[config.mk]
export PLATFORM = asap7
export DESIGN_NAME = ps2_host_tx
export DESIGN_NICKNAME = d
export VERILOG_FILES = /design/src/rtl/ps2_pkg.sv /design/src/rtl/ps2_line_filter.sv /design/src/rtl/ps2_host_tx.sv
export SDC_FILE = /design/constraint.sdc
export NUM_CORES = 1
export LEC_CHECK = 0
export BUFFER_PORTS_ARGS = -buffer_cell BUFx3_ASAP7_75t_R
export CORE_UTILIZATION = 49
export CORNER = WC
export DETAILED_ROUTE_END_ITERATION = 7
export HOLD_SLACK_MARGIN = 12.0
export MAX_ROUTING_LAYER = M5
export PLACE_DENSITY = 0.68
export SYNTH_ARGS = -nofsm -noshare
export SYNTH_HDL_FRONTEND = slang
export SYNTH_SLANG_ARGS = --single-unit
[constraint.sdc]
# times in ps, capacitances in fF
create_clock -name clk -period 680 [get_ports clk]
set_input_delay 102 -clock clk [delete_from_list [all_inputs] [get_ports clk]]
set_output_delay 102 -clock clk [all_outputs]
set_load 5 [all_outputs]
[src/rtl/ps2_pkg.sv]
// Shared types for the PS/2 keyboard port: transmitter FSM states and completion codes.
// The scan-code receiver imports this package as well.
package ps2_pkg;

   typedef enum logic [2:0] {
      IDLE,
      INHIBIT,
      REQ,
      SEND,
      ACK,
      WAIT_IDLE
   } ps2_state_e;

   typedef enum logic [1:0] {
      ERR_OK       = 2'd0,
      ERR_NACK     = 2'd1,
      ERR_START_TO = 2'd2,
      ERR_FRAME_TO = 2'd3
   } ps2_err_e;

   localparam int unsigned FRAME_FALLS = 11;
   localparam int unsigned CNT_W       = 20;

   function automatic logic odd_parity(input logic [7:0] b);
      return ~^b;
   endfunction

endpackage

[src/rtl/ps2_line_filter.sv]
// Two-flop synchronizer followed by a run-length filter on one raw PS/2 line.
// The filtered value changes only after FILTER_LEN consecutive differing samples.
module ps2_line_filter #(
   parameter int unsigned FILTER_LEN = 8
) (
   input  logic clk,
   input  logic rst_n,
   input  logic line_i,
   output logic line_o
);

   localparam int unsigned RUN_W = $clog2(FILTER_LEN + 1);

   logic [1:0]       sync_q, sync_d;
   logic             filt_q, filt_d;
   logic [RUN_W-1:0] run_q, run_d;

   always_comb begin
      sync_d = {sync_q[0], line_i};
      filt_d = filt_q;
      run_d  = '0;
      if (sync_q[1] != filt_q) begin
         if (run_q == RUN_W'(FILTER_LEN - 1)) begin
            filt_d = sync_q[1];
         end else begin
            run_d = run_q + RUN_W'(1);
         end
      end
   end

   always_ff @(posedge clk or negedge rst_n) begin
      if (!rst_n) begin
         sync_q <= '1;
         filt_q <= 1'b1;
         run_q  <= '0;
      end else begin
         sync_q <= sync_d;
         filt_q <= filt_d;
         run_q  <= run_d;
      end
   end

   assign line_o = filt_q;

endmodule

[src/rtl/ps2_host_tx.sv]
// PS/2 host-to-device command transmitter: inhibit, request-to-send, 10 host-driven
// bits clocked by the device, ACK sampling and return-to-idle, with start/frame timeouts.
module ps2_host_tx
   import ps2_pkg::*;
#(
   parameter int unsigned INHIBIT_CYC  = 6000,
   parameter int unsigned START_TO_CYC = 750000,
   parameter int unsigned FRAME_TO_CYC = 100000,
   parameter int unsigned FILTER_LEN   = 8
) (
   input  logic       clk,
   input  logic       rst_n,
   input  logic       tx_valid,
   input  logic [7:0] tx_data,
   output logic       tx_ready,
   output logic       busy,
   output logic       done,
   output logic [1:0] err_code,
   input  logic       keyboardCLK,
   input  logic       keyboardData,
   output logic       ps2_clk_oe,
   output logic       ps2_data_oe
);

   localparam logic [CNT_W-1:0] INHIBIT_LAST = CNT_W'(INHIBIT_CYC - 1);
   localparam logic [CNT_W-1:0] START_LAST   = CNT_W'(START_TO_CYC - 1);
   localparam logic [CNT_W-1:0] FRAME_LAST   = CNT_W'(FRAME_TO_CYC - 1);
   localparam logic [3:0]       STOP_IDX     = 4'(FRAME_FALLS - 2);

   logic fclk, fdata, fclk_prev_q, fall;

   ps2_state_e       state_q, state_d;
   logic [CNT_W-1:0] cnt_q, cnt_d, cnt_inc;
   logic [3:0]       bit_q, bit_d;
   logic [8:0]       sr_q, sr_d;
   logic             clk_oe_q, clk_oe_d;
   logic             data_oe_q, data_oe_d;
   logic             done_q, done_d;
   logic             nack_q, nack_d;
   ps2_err_e         err_q, err_d;
   logic             fin;
   ps2_err_e         fin_code;
   logic             start_to, frame_to;

   ps2_line_filter #(.FILTER_LEN(FILTER_LEN)) u_clk_filt (
      .clk    (clk),
      .rst_n  (rst_n),
      .line_i (keyboardCLK),
      .line_o (fclk)
   );

   ps2_line_filter #(.FILTER_LEN(FILTER_LEN)) u_data_filt (
      .clk    (clk),
      .rst_n  (rst_n),
      .line_i (keyboardData),
      .line_o (fdata)
   );

   assign fall     = fclk_prev_q & ~fclk;
   assign cnt_inc  = (cnt_q == '1) ? cnt_q : cnt_q + CNT_W'(1);
   assign start_to = (cnt_q >= START_LAST);
   assign frame_to = (cnt_q >= FRAME_LAST);

   assign tx_ready    = (state_q == IDLE) && !done_q;
   assign busy        = ~tx_ready;
   assign done        = done_q;
   assign err_code    = err_q;
   assign ps2_clk_oe  = clk_oe_q;
   assign ps2_data_oe = data_oe_q;

   always_comb begin
      state_d   = state_q;
      cnt_d     = cnt_inc;
      bit_d     = bit_q;
      sr_d      = sr_q;
      clk_oe_d  = clk_oe_q;
      data_oe_d = data_oe_q;
      done_d    = 1'b0;
      err_d     = err_q;
      nack_d    = nack_q;
      fin       = 1'b0;
      fin_code  = ERR_OK;

      unique case (state_q)
         IDLE: begin
            cnt_d = '0;
            if (tx_valid && tx_ready) begin
               sr_d     = {odd_parity(tx_data), tx_data};
               nack_d   = 1'b0;
               clk_oe_d = 1'b1;
               state_d  = INHIBIT;
            end
         end
         INHIBIT: begin
            if (cnt_q >= INHIBIT_LAST) begin
               data_oe_d = 1'b1;
               state_d   = REQ;
            end
         end
         REQ: begin
            clk_oe_d = 1'b0;
            cnt_d    = '0;
            bit_d    = '0;
            state_d  = SEND;
         end
         SEND: begin
            // Before the first device clock the counter times the start; afterwards the frame.
            if (bit_q == '0 && start_to) begin
               fin      = 1'b1;
               fin_code = ERR_START_TO;
            end else if (bit_q != '0 && frame_to) begin
               fin      = 1'b1;
               fin_code = ERR_FRAME_TO;
            end else if (fall) begin
               bit_d = bit_q + 4'd1;
               if (bit_q == '0) begin
                  cnt_d = '0;
               end
               if (bit_q == STOP_IDX) begin
                  data_oe_d = 1'b0;
                  state_d   = ACK;
               end else begin
                  data_oe_d = ~sr_q[0];
                  sr_d      = {1'b0, sr_q[8:1]};
               end
            end
         end
         ACK: begin
            if (frame_to) begin
               fin      = 1'b1;
               fin_code = ERR_FRAME_TO;
            end else if (fall) begin
               nack_d  = fdata;
               state_d = WAIT_IDLE;
            end
         end
         WAIT_IDLE: begin
            if (frame_to) begin
               fin      = 1'b1;
               fin_code = ERR_FRAME_TO;
            end else if (fclk && fdata) begin
               fin      = 1'b1;
               fin_code = nack_q ? ERR_NACK : ERR_OK;
            end
         end
         default: state_d = IDLE;
      endcase

      if (fin) begin
         clk_oe_d  = 1'b0;
         data_oe_d = 1'b0;
         done_d    = 1'b1;
         err_d     = fin_code;
         state_d   = IDLE;
      end
   end

   always_ff @(posedge clk or negedge rst_n) begin
      if (!rst_n) begin
         state_q     <= IDLE;
         cnt_q       <= '0;
         bit_q       <= '0;
         sr_q        <= '0;
         clk_oe_q    <= 1'b0;
         data_oe_q   <= 1'b0;
         done_q      <= 1'b0;
         err_q       <= ERR_OK;
         nack_q      <= 1'b0;
         fclk_prev_q <= 1'b1;
      end else begin
         state_q     <= state_d;
         cnt_q       <= cnt_d;
         bit_q       <= bit_d;
         sr_q        <= sr_d;
         clk_oe_q    <= clk_oe_d;
         data_oe_q   <= data_oe_d;
         done_q      <= done_d;
         err_q       <= err_d;
         nack_q      <= nack_d;
         fclk_prev_q <= fclk;
      end
   end

endmodule

==> results.ini, run 1 <==
[critical_path]
max_stage_delay_ps = 123
critPathCaptureType = flop
crit_arrival_ps = 620
cp.required_ps = 744
start_kind = flop
crit_chain = OR5x1 > OR4x2 > OAI21x1 > OR2x2 > NOR2x1 > XNOR2x2 > AND2x2
crit_type = reg2reg
ff2ff_path_depth = 7
crit_slowest_cell = DFFASRHQNx1
crit_fanout = 6

[pwr]
p_sw_share_pct = 38.8
p_per_area_mw_per_mm2 = 5390
p_clk_share_pct = 19.2
peakVddDrop_v = 0.00185
p_comb_share_pct = 44.1
p_leak_uw = 0.534
p_total_uw = 293
pwr-share-seq_pct = 36.8
p_sw_uw = 114
p_int_uw = 179

[timing]
setup_tns_ps = 0
finalSetupViolations = 0
max_freq_mhz = 1800
grt_setup_unrepaired = false
max-slew-margin-rel_pct = 41.7
fin_crit_ps = 556
skew_ps = 8.81
finalHoldViolations = 0
setup_slack_ps = 124
worst_pin_slew_ps = 186
slew_violations = 0
finalCritPeriodShare_pct = 81.8

[logic_synthesis]
synth_area_leaders = DFFASRHQNx1, AND3x1, NAND2x1, OR3x1, OA21x2
netlist_instances = 324
netlist_area_um2 = 47.8
synth_flop_cell = DFFASRHQNx1
yosysTopAreaCellShare_pct = 45.2
yosysUniqueCellTypes = 33
ys_ff_latch = 57
synth_warnings = 1
synthArstFlopShare_pct = 100
seq_area_frac_synth_pct = 45.2
syn_area_per_cell_um2 = 0.147
yosysTopAreaCell = DFFASRHQNx1

[routing]
detail_route.wl_per_cell_um = 1.55
vias = 3083
drtIter0Drc = 75
post-route-drc-count = 0
viasPerCell = 6.49
wl_um = 735
firstDrtPassIters = 2
ant_nets = 0

[cells_and_area]
fin_area_um2 = 54.4
areaGrowthSynthToFinish_pct = 14.0
drive_gt1_share_pct = 27.5
antenna_cells = 0
layout.nets = 411
final_cell_mix = DFFASRHQNx1, TIEHIx1, INVx1, AND3x1, NAND2x1

[status]
status = finished clean

[global_route]
grt_pass1_vias = 2858
grtUsageTotal_pct = 8.88
grt_pass1_wl_um = 1260
overflow = 0
grt_start_max_net_pins = 32

[floorplanning]
core_area_um2 = 95.5
die_h_um = 11.9
ios = 20
initial_utilization_pct = 50.0
die_area_um2 = 141
num_rows = 36
die_w_um = 11.9

[min_path]
hold_path_class = in2async

[cts]
cts_max_path_buffers = 2
root_buffer = BUFx2
insertion_delay_ps = 92
postCtsSetupRepairBufs = 0
path_clk_slew_ps = 47
cts.sink_count = 57
cts-buffers-inserted = 9
ctsHtreeMaxLevel = 3
cts_tree = built

[placed_design]
post-place-ws_ps = 132
place_hpwl_um = 530
placed_area_um2 = 52.7
numPortBuffers = 19
place.gp.congestion = 0.597

[flow_run]
drv_cap = 0

-- flip-flops by register name, indices dropped and copies added (netlist names), 2 cells and up --
| name | cells |
|---|---|
| state_q | 3 |
| u_data_filt.run_q | 4 |
| u_clk_filt.run_q | 4 |
| sr_q | 9 |
| cnt_q | 20 |
| u_data_filt.sync_q | 2 |
| err_code | 2 |
| u_clk_filt.sync_q | 2 |
| bit_q | 4 |
-- worst paths after layout --
path                                       from               endpoint  slack [ps]
setup / recovery                       cnt_q[0]              cnt_q[10]         124
hold / removal                            rst_n                 nack_q          20
setup reg to reg                       cnt_q[0]              cnt_q[10]         124
hold reg to reg            u_clk_filt.sync_q[0]   u_clk_filt.sync_q[1]          67
max in group asynchronous                 rst_n              cnt_q[19]         477
min in group clk                   keyboardData  u_data_filt.sync_q[0]          27
-- metrics by stage --
stage / utilization, % / instances / hold slack [ps]
final: 57.0 / 475 / 20.4
after global routing: 57.0 / 475 / 14.4
after CTS: 57.0 / 475 / 19.2
after detailed placement: 55.1 / 457 / 68.4
after global placement: 55.1 / 457 / 67.4
after floorplan: - / 380 / 59.2
-- cell families (layout without fill, tap and decap cells) --
group | after synthesis | in the layout | share of synthesized area (%)
buffers and inverters | 42 | 65 | 5.49
other | 1 | 57 | 0.0916
XOR/XNOR | 19 | 19 | 6.38
flip-flops | 57 | 57 | 45.2
AND/OR/NAND/NOR | 140 | 140 | 28.0
AO/OA/AOI/OAI | 65 | 65 | 14.8
-- critical path: cells and delay by family (launching register included) --
family | cells | cell delay (ps)
xor+xnor | 1 | 49
flops | 1 | 123
compound gates | 1 | 55
simple gates | 5 | 302
-- timing repair --
| item | 4_1_cts | 5_1_grt |
|---|---|---|
| resized for setup | 0 | 0 |
| hold buffers | 2 | 0 |
| hold endpoints to repair | 2 | 0 |
| setup endpoints to repair | 0 | 0 |
-- cell type report --
class,instances,area [µm²]
fill,533,41.1
multi-input combinational,224,23.5
sequential,57,21.6
tie,57,2.49
tap,72,2.10
timing repair buffer,24,2.03
clock buffer,15,1.53
inverter,25,1.11
clock inverter,1,0.0729
-- power by group through the flow --
stage          sequential (µW)  combinational (µW)  clock [µW]
2_1_floorplan              102                 129           0
3_3_place_gp               109                 127           0
3_5_place_dp               110                 129           0
4_1_cts                    108                 129        57.1
5_1_grt                    109                 136        60.1
6_report                   108                 129        56.3
-- metal layers --
layer	vias to the layer above	track usage, %	routed length, µm
M1	1199	-	-
M2	1758	15.8	311
M3	104	13.5	364
M4	22	1.83	40
M5	0	2.29	19
M6	0	-	0
M7	-	-	0
-- cells in the mapped netlist, types with 2 or more instances --
cell / n
OR4x1: 7
AOI211x1: 3
AND5x2: 2
XNOR2x2: 10
OR5x1: 5
INVx1: 24
OAI21x1: 13
OA211x2: 3
AOI21x1: 5
NOR2x1: 19
XOR2x2: 9
OA21x2: 18
BUFx2: 10
AO21x1: 20
AND3x1: 24
DFFASRHQNx1: 57
BUFx6f: 3
AND2x2: 17
OR3x1: 23
OR2x2: 7
BUFx3: 4
NOR3x1: 4
AND4x1: 4
NAND2x1: 24
Note: power is estimated with default switching activity, not from simulation.
==> run 2, diff against run 1 <==
==> constraint.sdc (replaced) <==
# times in ps, capacitances in fF
create_clock -name clk -period 556 [get_ports clk]
set_input_delay 83.4 -clock clk [delete_from_list [all_inputs] [get_ports clk]]
set_output_delay 83.4 -clock clk [all_outputs]
set_load 5 [all_outputs]
==> run 2 against run 1 <==
Compared with the run above: sequential power rose by 18%; global-route usage up 0.60 points; count of clock-buffer cells in the layout did not move; wire length is 6.1% higher; clock skew up 0.55 ps; sequential cell count is the same.
==> results.ini, run 2 (synthesis gave the netlist of run 1 again) <==
[critical_path]
r2r-end = cnt_q[10]
crit_slowest_cell = DFFASRHQNx1
start_kind = flop
crit_type = reg2reg
crit_fanout = 6  ; unchanged
max_stage_delay_ps = 118  ; -4 ps
cp.required_ps = 618  ; -125 ps
crit_chain = OR5x1 > OR4x2 > OAI21x1 > OR2x2 > NOR2x1 > XNOR2x2 > AND2x2
crit_arrival_ps = 593  ; -27 ps
r2r_slack_ps = 25  ; -98 ps
critPathCaptureType = flop
rr_startpoint = cnt_q[1]
ff2ff_path_depth = 7  ; unchanged

[global_route]
m2_usage_pct = 16.0  ; +0.19 points
grt_pass1_wl_um = 1320  ; +4.8%
grtUsageTotal_pct = 9.48  ; +0.60 points
overflow = 0  ; unchanged
grt_start_max_net_pins = 38  ; +19%
m4_usage_pct = 1.80  ; -0.029 points
grtUsagem3_pct = 15.0  ; +1.5 points
top_usage_layer = M2
grt_pass1_vias = 2969  ; +3.9%

[min_path]
hold_path_class = in2async

[timing]
fin_crit_ps = 531  ; -25.5 ps
max-slew-margin-rel_pct = 43.2  ; +1.5 points
finalCritPeriodShare_pct = 95.5  ; +14 points
slew_violations = 0  ; unchanged
finalSetupViolations = 0  ; unchanged
setup_tns_ps = 0  ; unchanged
finalHoldViolations = 0  ; unchanged
skew_ps = 9.36  ; +0.549 ps
grt_setup_unrepaired = false
worst_pin_slew_ps = 182  ; -4.72 ps
max_freq_mhz = 1880  ; +4.8%

[pwr]
peakVddDrop_v = 0.00253  ; +37%
p_per_area_mw_per_mm2 = 6620  ; +23%
p_leak_uw = 0.559  ; +4.7%

[cells_and_area]
num-fill-cells = 525  ; -1.5%
final_cell_mix = DFFASRHQNx1, TIEHIx1, BUFx2
top_register = cnt_q
areaGrowthSynthToFinish_pct = 16.7
layout.nets = 427  ; +3.9%
fin_area_um2 = 55.7  ; +2.4%
largest_register_ffs = 20  ; unchanged
antenna_cells = 0  ; unchanged
top_regs = cnt_q (20), sr_q (9)
drive_gt1_share_pct = 30.1  ; +2.6 points

[placed_design]
numPortBuffers = 19  ; unchanged
place_hpwl_um = 573  ; +8.0%
placed_area_um2 = 53.6  ; +1.8%
place.gp.congestion = 0.592  ; -0.95%

[cts]
cts-buffers-inserted = 9  ; unchanged
cts_max_path_buffers = 2  ; unchanged
ctsHtreeMaxLevel = 3  ; unchanged
path_clk_slew_ps = 45  ; -2 ps
post_cts_resized = 0  ; unchanged
root_buffer = BUFx2
cts_tree = built
insertion_delay_ps = 92  ; about the same
cts.sink_count = 57  ; unchanged

[flow_run]
drv_cap = 0  ; unchanged

[routing]
ant_nets = 0  ; unchanged
viasPerCell = 6.37  ; -1.9%
detail_route.wl_per_cell_um = 1.59  ; +2.9%
wl_um = 780  ; +6.1%
drtIter0Drc = 109  ; +45%
vias = 3120  ; +1.2%
firstDrtPassIters = 3  ; +1
post-route-drc-count = 0  ; unchanged

[status]
status = finished clean

[floorplanning]
die_h_um = 11.9  ; unchanged
ios = 20  ; unchanged
die_area_um2 = 141  ; unchanged
initial_utilization_pct = 50.0  ; unchanged
num_rows = 36  ; unchanged
core_area_um2 = 95.5  ; unchanged
die_w_um = 11.9  ; unchanged

==> run 2: what timing repair did <==
item | in CTS | in global routing
hold buffers | 5 | 0
setup buffers | 0 | 0
hold endpoints to repair | 13 | 0
endpoints found under the setup margin | 0 | 0
==> run 2: critical path: cells and delay by family (launching register included) <==
family | cells | cell delay [ps]
simple gates | 5 | 293
flops | 1 | 118
xor+xnor | 1 | 45
compound gates | 1 | 45
==> run 2: per-stage QoR <==
step | total power [µW] | hold slack [ps] | std cells | worst slack (ps) | utilization [%]
final | 369 | 29.6 | 490 | 25.2 | 58.3
after global routing | 383 | 22.2 | 490 | 7.24 | 58.3
after CTS | 370 | 29.4 | 490 | 25.4 | 58.3
after detailed placement | 295 | 68.1 | 470 | 33.7 | 56.2
after global placement | 293 | 67.7 | 470 | 42.8 | 56.2
after floorplan | 282 | 40.6 | 380 | 39.6 | -
==> run 2: worst max path at each step <==
stage                   from         to  slack, ps  cells past startpoint
finish              cnt_q[1]  cnt_q[10]         25                      7
global route        cnt_q[1]  cnt_q[10]          7                      7
floorplan           cnt_q[7]  cnt_q[10]         40                      7
detailed placement  cnt_q[8]  cnt_q[10]         34                      7
CTS                 cnt_q[1]  cnt_q[10]         25                      7
global placement    cnt_q[8]  cnt_q[10]         43                      7
==> run 2: final cells by class <==
cell class / count / area, µm² / share of cell area, %
Tap cell: 72 / 2.10 / 3.77
Multi-Input combinational cell: 224 / 23.5 / 42.2
Timing Repair Buffer: 40 / 3.21 / 5.76
Inverter: 25 / 1.11 / 1.99
Sequential cell: 57 / 21.6 / 38.8
Tie cell: 57 / 2.49 / 4.47
Clock buffer: 15 / 1.72 / 3.09
==> run 2: where the power goes <==
group          switching (µW)  internal, µW
Sequential               21.8           105
Clock                    32.4          42.2
Combinational            86.5          80.6
==> run 2: layer usage <==
layer	part of all wire, %	wire [µm]
M3	52	406
M4	4.9	38
M7	0	0
M6	0	0
M2	40	313
M5	2.7	21
==> run 3, diff against run 2 <==
--- a/config.mk
+++ b/config.mk
@@ -5,7 +5,7 @@
 export SDC_FILE = /design/constraint.sdc
 export NUM_CORES = 1
 export LEC_CHECK = 0
-export BUFFER_PORTS_ARGS = -buffer_cell BUFx3_ASAP7_75t_R
+export BUFFER_PORTS_ARGS = -buffer_cell BUFx2_ASAP7_75t_R
 export CORE_UTILIZATION = 49
 export CORNER = WC
 export DETAILED_ROUTE_END_ITERATION = 7
@@ -15,3 +15,4 @@
 export SYNTH_ARGS = -nofsm -noshare
 export SYNTH_HDL_FRONTEND = slang
 export SYNTH_SLANG_ARGS = --single-unit
+export TNS_END_PERCENT = 30
==> run 3 against run 2 <==
Compared with the run above: design area is 0.73% lower; critical path type unchanged; highest routed layer unchanged; largest power group unchanged; die area stayed put; hold slack worse by 0.098 ps; largest cell class unchanged; register-to-register slack better by 2 ps.
==> results.ini, run 3 (synthesis gave the netlist of run 1 again) <==
[routing]
firstDrtPassIters = 4  ; +1
wl_m2_um = 311  ; -0.64%
vias = 3133  ; +0.42%
viasPerCell = 6.39  ; +0.42%
wl_um = 772  ; -1.0%
dr_wl_m4_um = 50  ; +32%
drtIter0Drc = 86  ; -21%
dr_wl_m3_um = 389  ; -4.2%
detail_route.wl_per_cell_um = 1.58  ; -1.0%
ant_nets = 0  ; unchanged
post-route-drc-count = 0  ; unchanged

[floorplanning]
initial_utilization_pct = 50.0  ; unchanged
die_h_um = 11.9  ; unchanged
num_rows = 36  ; unchanged
core_area_um2 = 95.5  ; unchanged
die_area_um2 = 141  ; unchanged
die_w_um = 11.9  ; unchanged
ios = 20  ; unchanged

[cells_and_area]
final_cell_mix = DFFASRHQNx1, TIEHIx1, BUFx2
largest_register_ffs = 20  ; unchanged
layout.nets = 428  ; +0.23%
areaGrowthSynthToFinish_pct = 15.8
drive_gt1_share_pct = 30.1  ; unchanged
antenna_cells = 0  ; unchanged
top_regs = cnt_q (20), sr_q (9)
regArea_um2 = 21.6  ; unchanged
num-fill-cells = 496  ; -5.5%
top_register = cnt_q
fin_area_um2 = 55.3  ; -0.73%
multiInputGateArea_um2 = 23.5  ; unchanged

[cts]
cts_max_path_buffers = 2  ; unchanged
root_buffer = BUFx2
ctsHtreeMaxLevel = 3  ; unchanged
path_clk_slew_ps = 44  ; about the same
cts.sink_count = 57  ; unchanged
cts-buffers-inserted = 9  ; unchanged
post_cts_resized = 0  ; unchanged
insertion_delay_ps = 92  ; about the same
cts_tree = built
postCtsSetupRepairBufs = 0  ; unchanged

[critical_path]
critPathCaptureType = flop
cp.required_ps = 616  ; -2 ps
crit_arrival_ps = 589  ; -4 ps
crit_type = reg2reg
start_kind = flop
crit_fanout = 7  ; +1

[timing]
slew_violations = 0  ; unchanged
finalSetupViolations = 0  ; unchanged
finalHoldViolations = 0  ; unchanged
fin_crit_ps = 528  ; -2.47 ps
skew_ps = 9.63  ; +0.272 ps
setup_tns_ps = 0  ; unchanged
finalCritPeriodShare_pct = 95.0  ; -0.44 points
worst_pin_slew_ps = 176  ; -5.96 ps
max_freq_mhz = 1890  ; +0.47%
grt_setup_unrepaired = false
max-slew-margin-rel_pct = 45.1  ; +1.9 points

[min_path]
hold_path_class = in2async

[placed_design]
place.gp.congestion = 0.603  ; +1.9%
placed_area_um2 = 53.5  ; -0.35%
numPortBuffers = 19  ; unchanged
place_hpwl_um = 570  ; -0.52%

[flow_run]
drv_cap = 0  ; unchanged

[global_route]
grt_pass1_vias = 2983  ; +0.47%
grt_start_max_net_pins = 36  ; -5.3%
overflow = 0  ; unchanged
grtUsageTotal_pct = 9.45  ; -0.029 points
grt_pass1_wl_um = 1320  ; -0.15%

[pwr]
p_leak_uw = 0.546  ; -2.4%
peakVddDrop_v = 0.00246  ; -2.6%
p_per_area_mw_per_mm2 = 6490  ; -2.0%

[status]
status = finished clean

run 3: layout make-up:
type / instances / area share, %
multi-input cells: 224 / 42.5
flip-flops and latches: 57 / 39.1
repair buffers: 41 / 5.46
tie cells: 57 / 4.51
well taps: 72 / 3.80
clock buffers: 13 / 2.56
inverters: 25 / 2.00
clock inverters: 1 / 0.158
run 3: metrics by stage:
stage | setup slack, ps | cells | power, µW | util [%] | hold slack, ps
floorplan | 39.6 | 380 | 282 | - | 40.6
global placement | 46.4 | 471 | 291 | 56.0 | 67.9
detailed placement | 38.9 | 471 | 293 | 56.0 | 68.4
CTS | 27.4 | 490 | 360 | 57.9 | 27.4
global route | 16.7 | 490 | 374 | 57.9 | 24.1
finish | 27.6 | 490 | 359 | 57.9 | 29.5
run 3: power by group:
group          switching [µW]  internal (µW)
Clock                    32.7           34.5
Combinational            84.3           78.4
Sequential               23.3            105
run 3: final timing paths:
kind / slack [ps] / endpoint / depth (start not counted) / from
hold reg to reg: 62 / u_clk_filt.sync_q[1] / 1 / u_clk_filt.sync_q[0]
min in group clk: 36 / u_clk_filt.sync_q[0] / 3 / keyboardCLK
setup reg to reg: 28 / state_q[1] / 7 / cnt_q[0]
hold / removal: 30 / u_data_filt.run_q[2] / 2 / rst_n
setup / recovery: 28 / state_q[1] / 7 / cnt_q[0]
max in group asynchronous: 351 / cnt_q[4] / 3 / rst_n
run 3: per-layer routing:
layer,vias to the layer above,track usage (%),part of all wire [%]
M1,1231,-,-
M2,1754,16.4,40
M3,128,14.7,50
M4,20,1.80,6.5
M5,0,2.50,2.7
M6,0,-,0
M7,-,-,0
run 3: timing repair:
item / 4_1_cts / 5_1_grt
setup endpoints to repair: 0 / 0
hold endpoints to repair: 25 / 0
hold buffers: 5 / 0
run 3: worst max-delay path: stages, from the launching register on:
cell         delay, ps
DFFASRHQNx1        121
OR4x1               82
AND4x1              39
OAI21x1             24
AND5x2              74
OR3x1               65
OA211x2             58
AO211x2             34
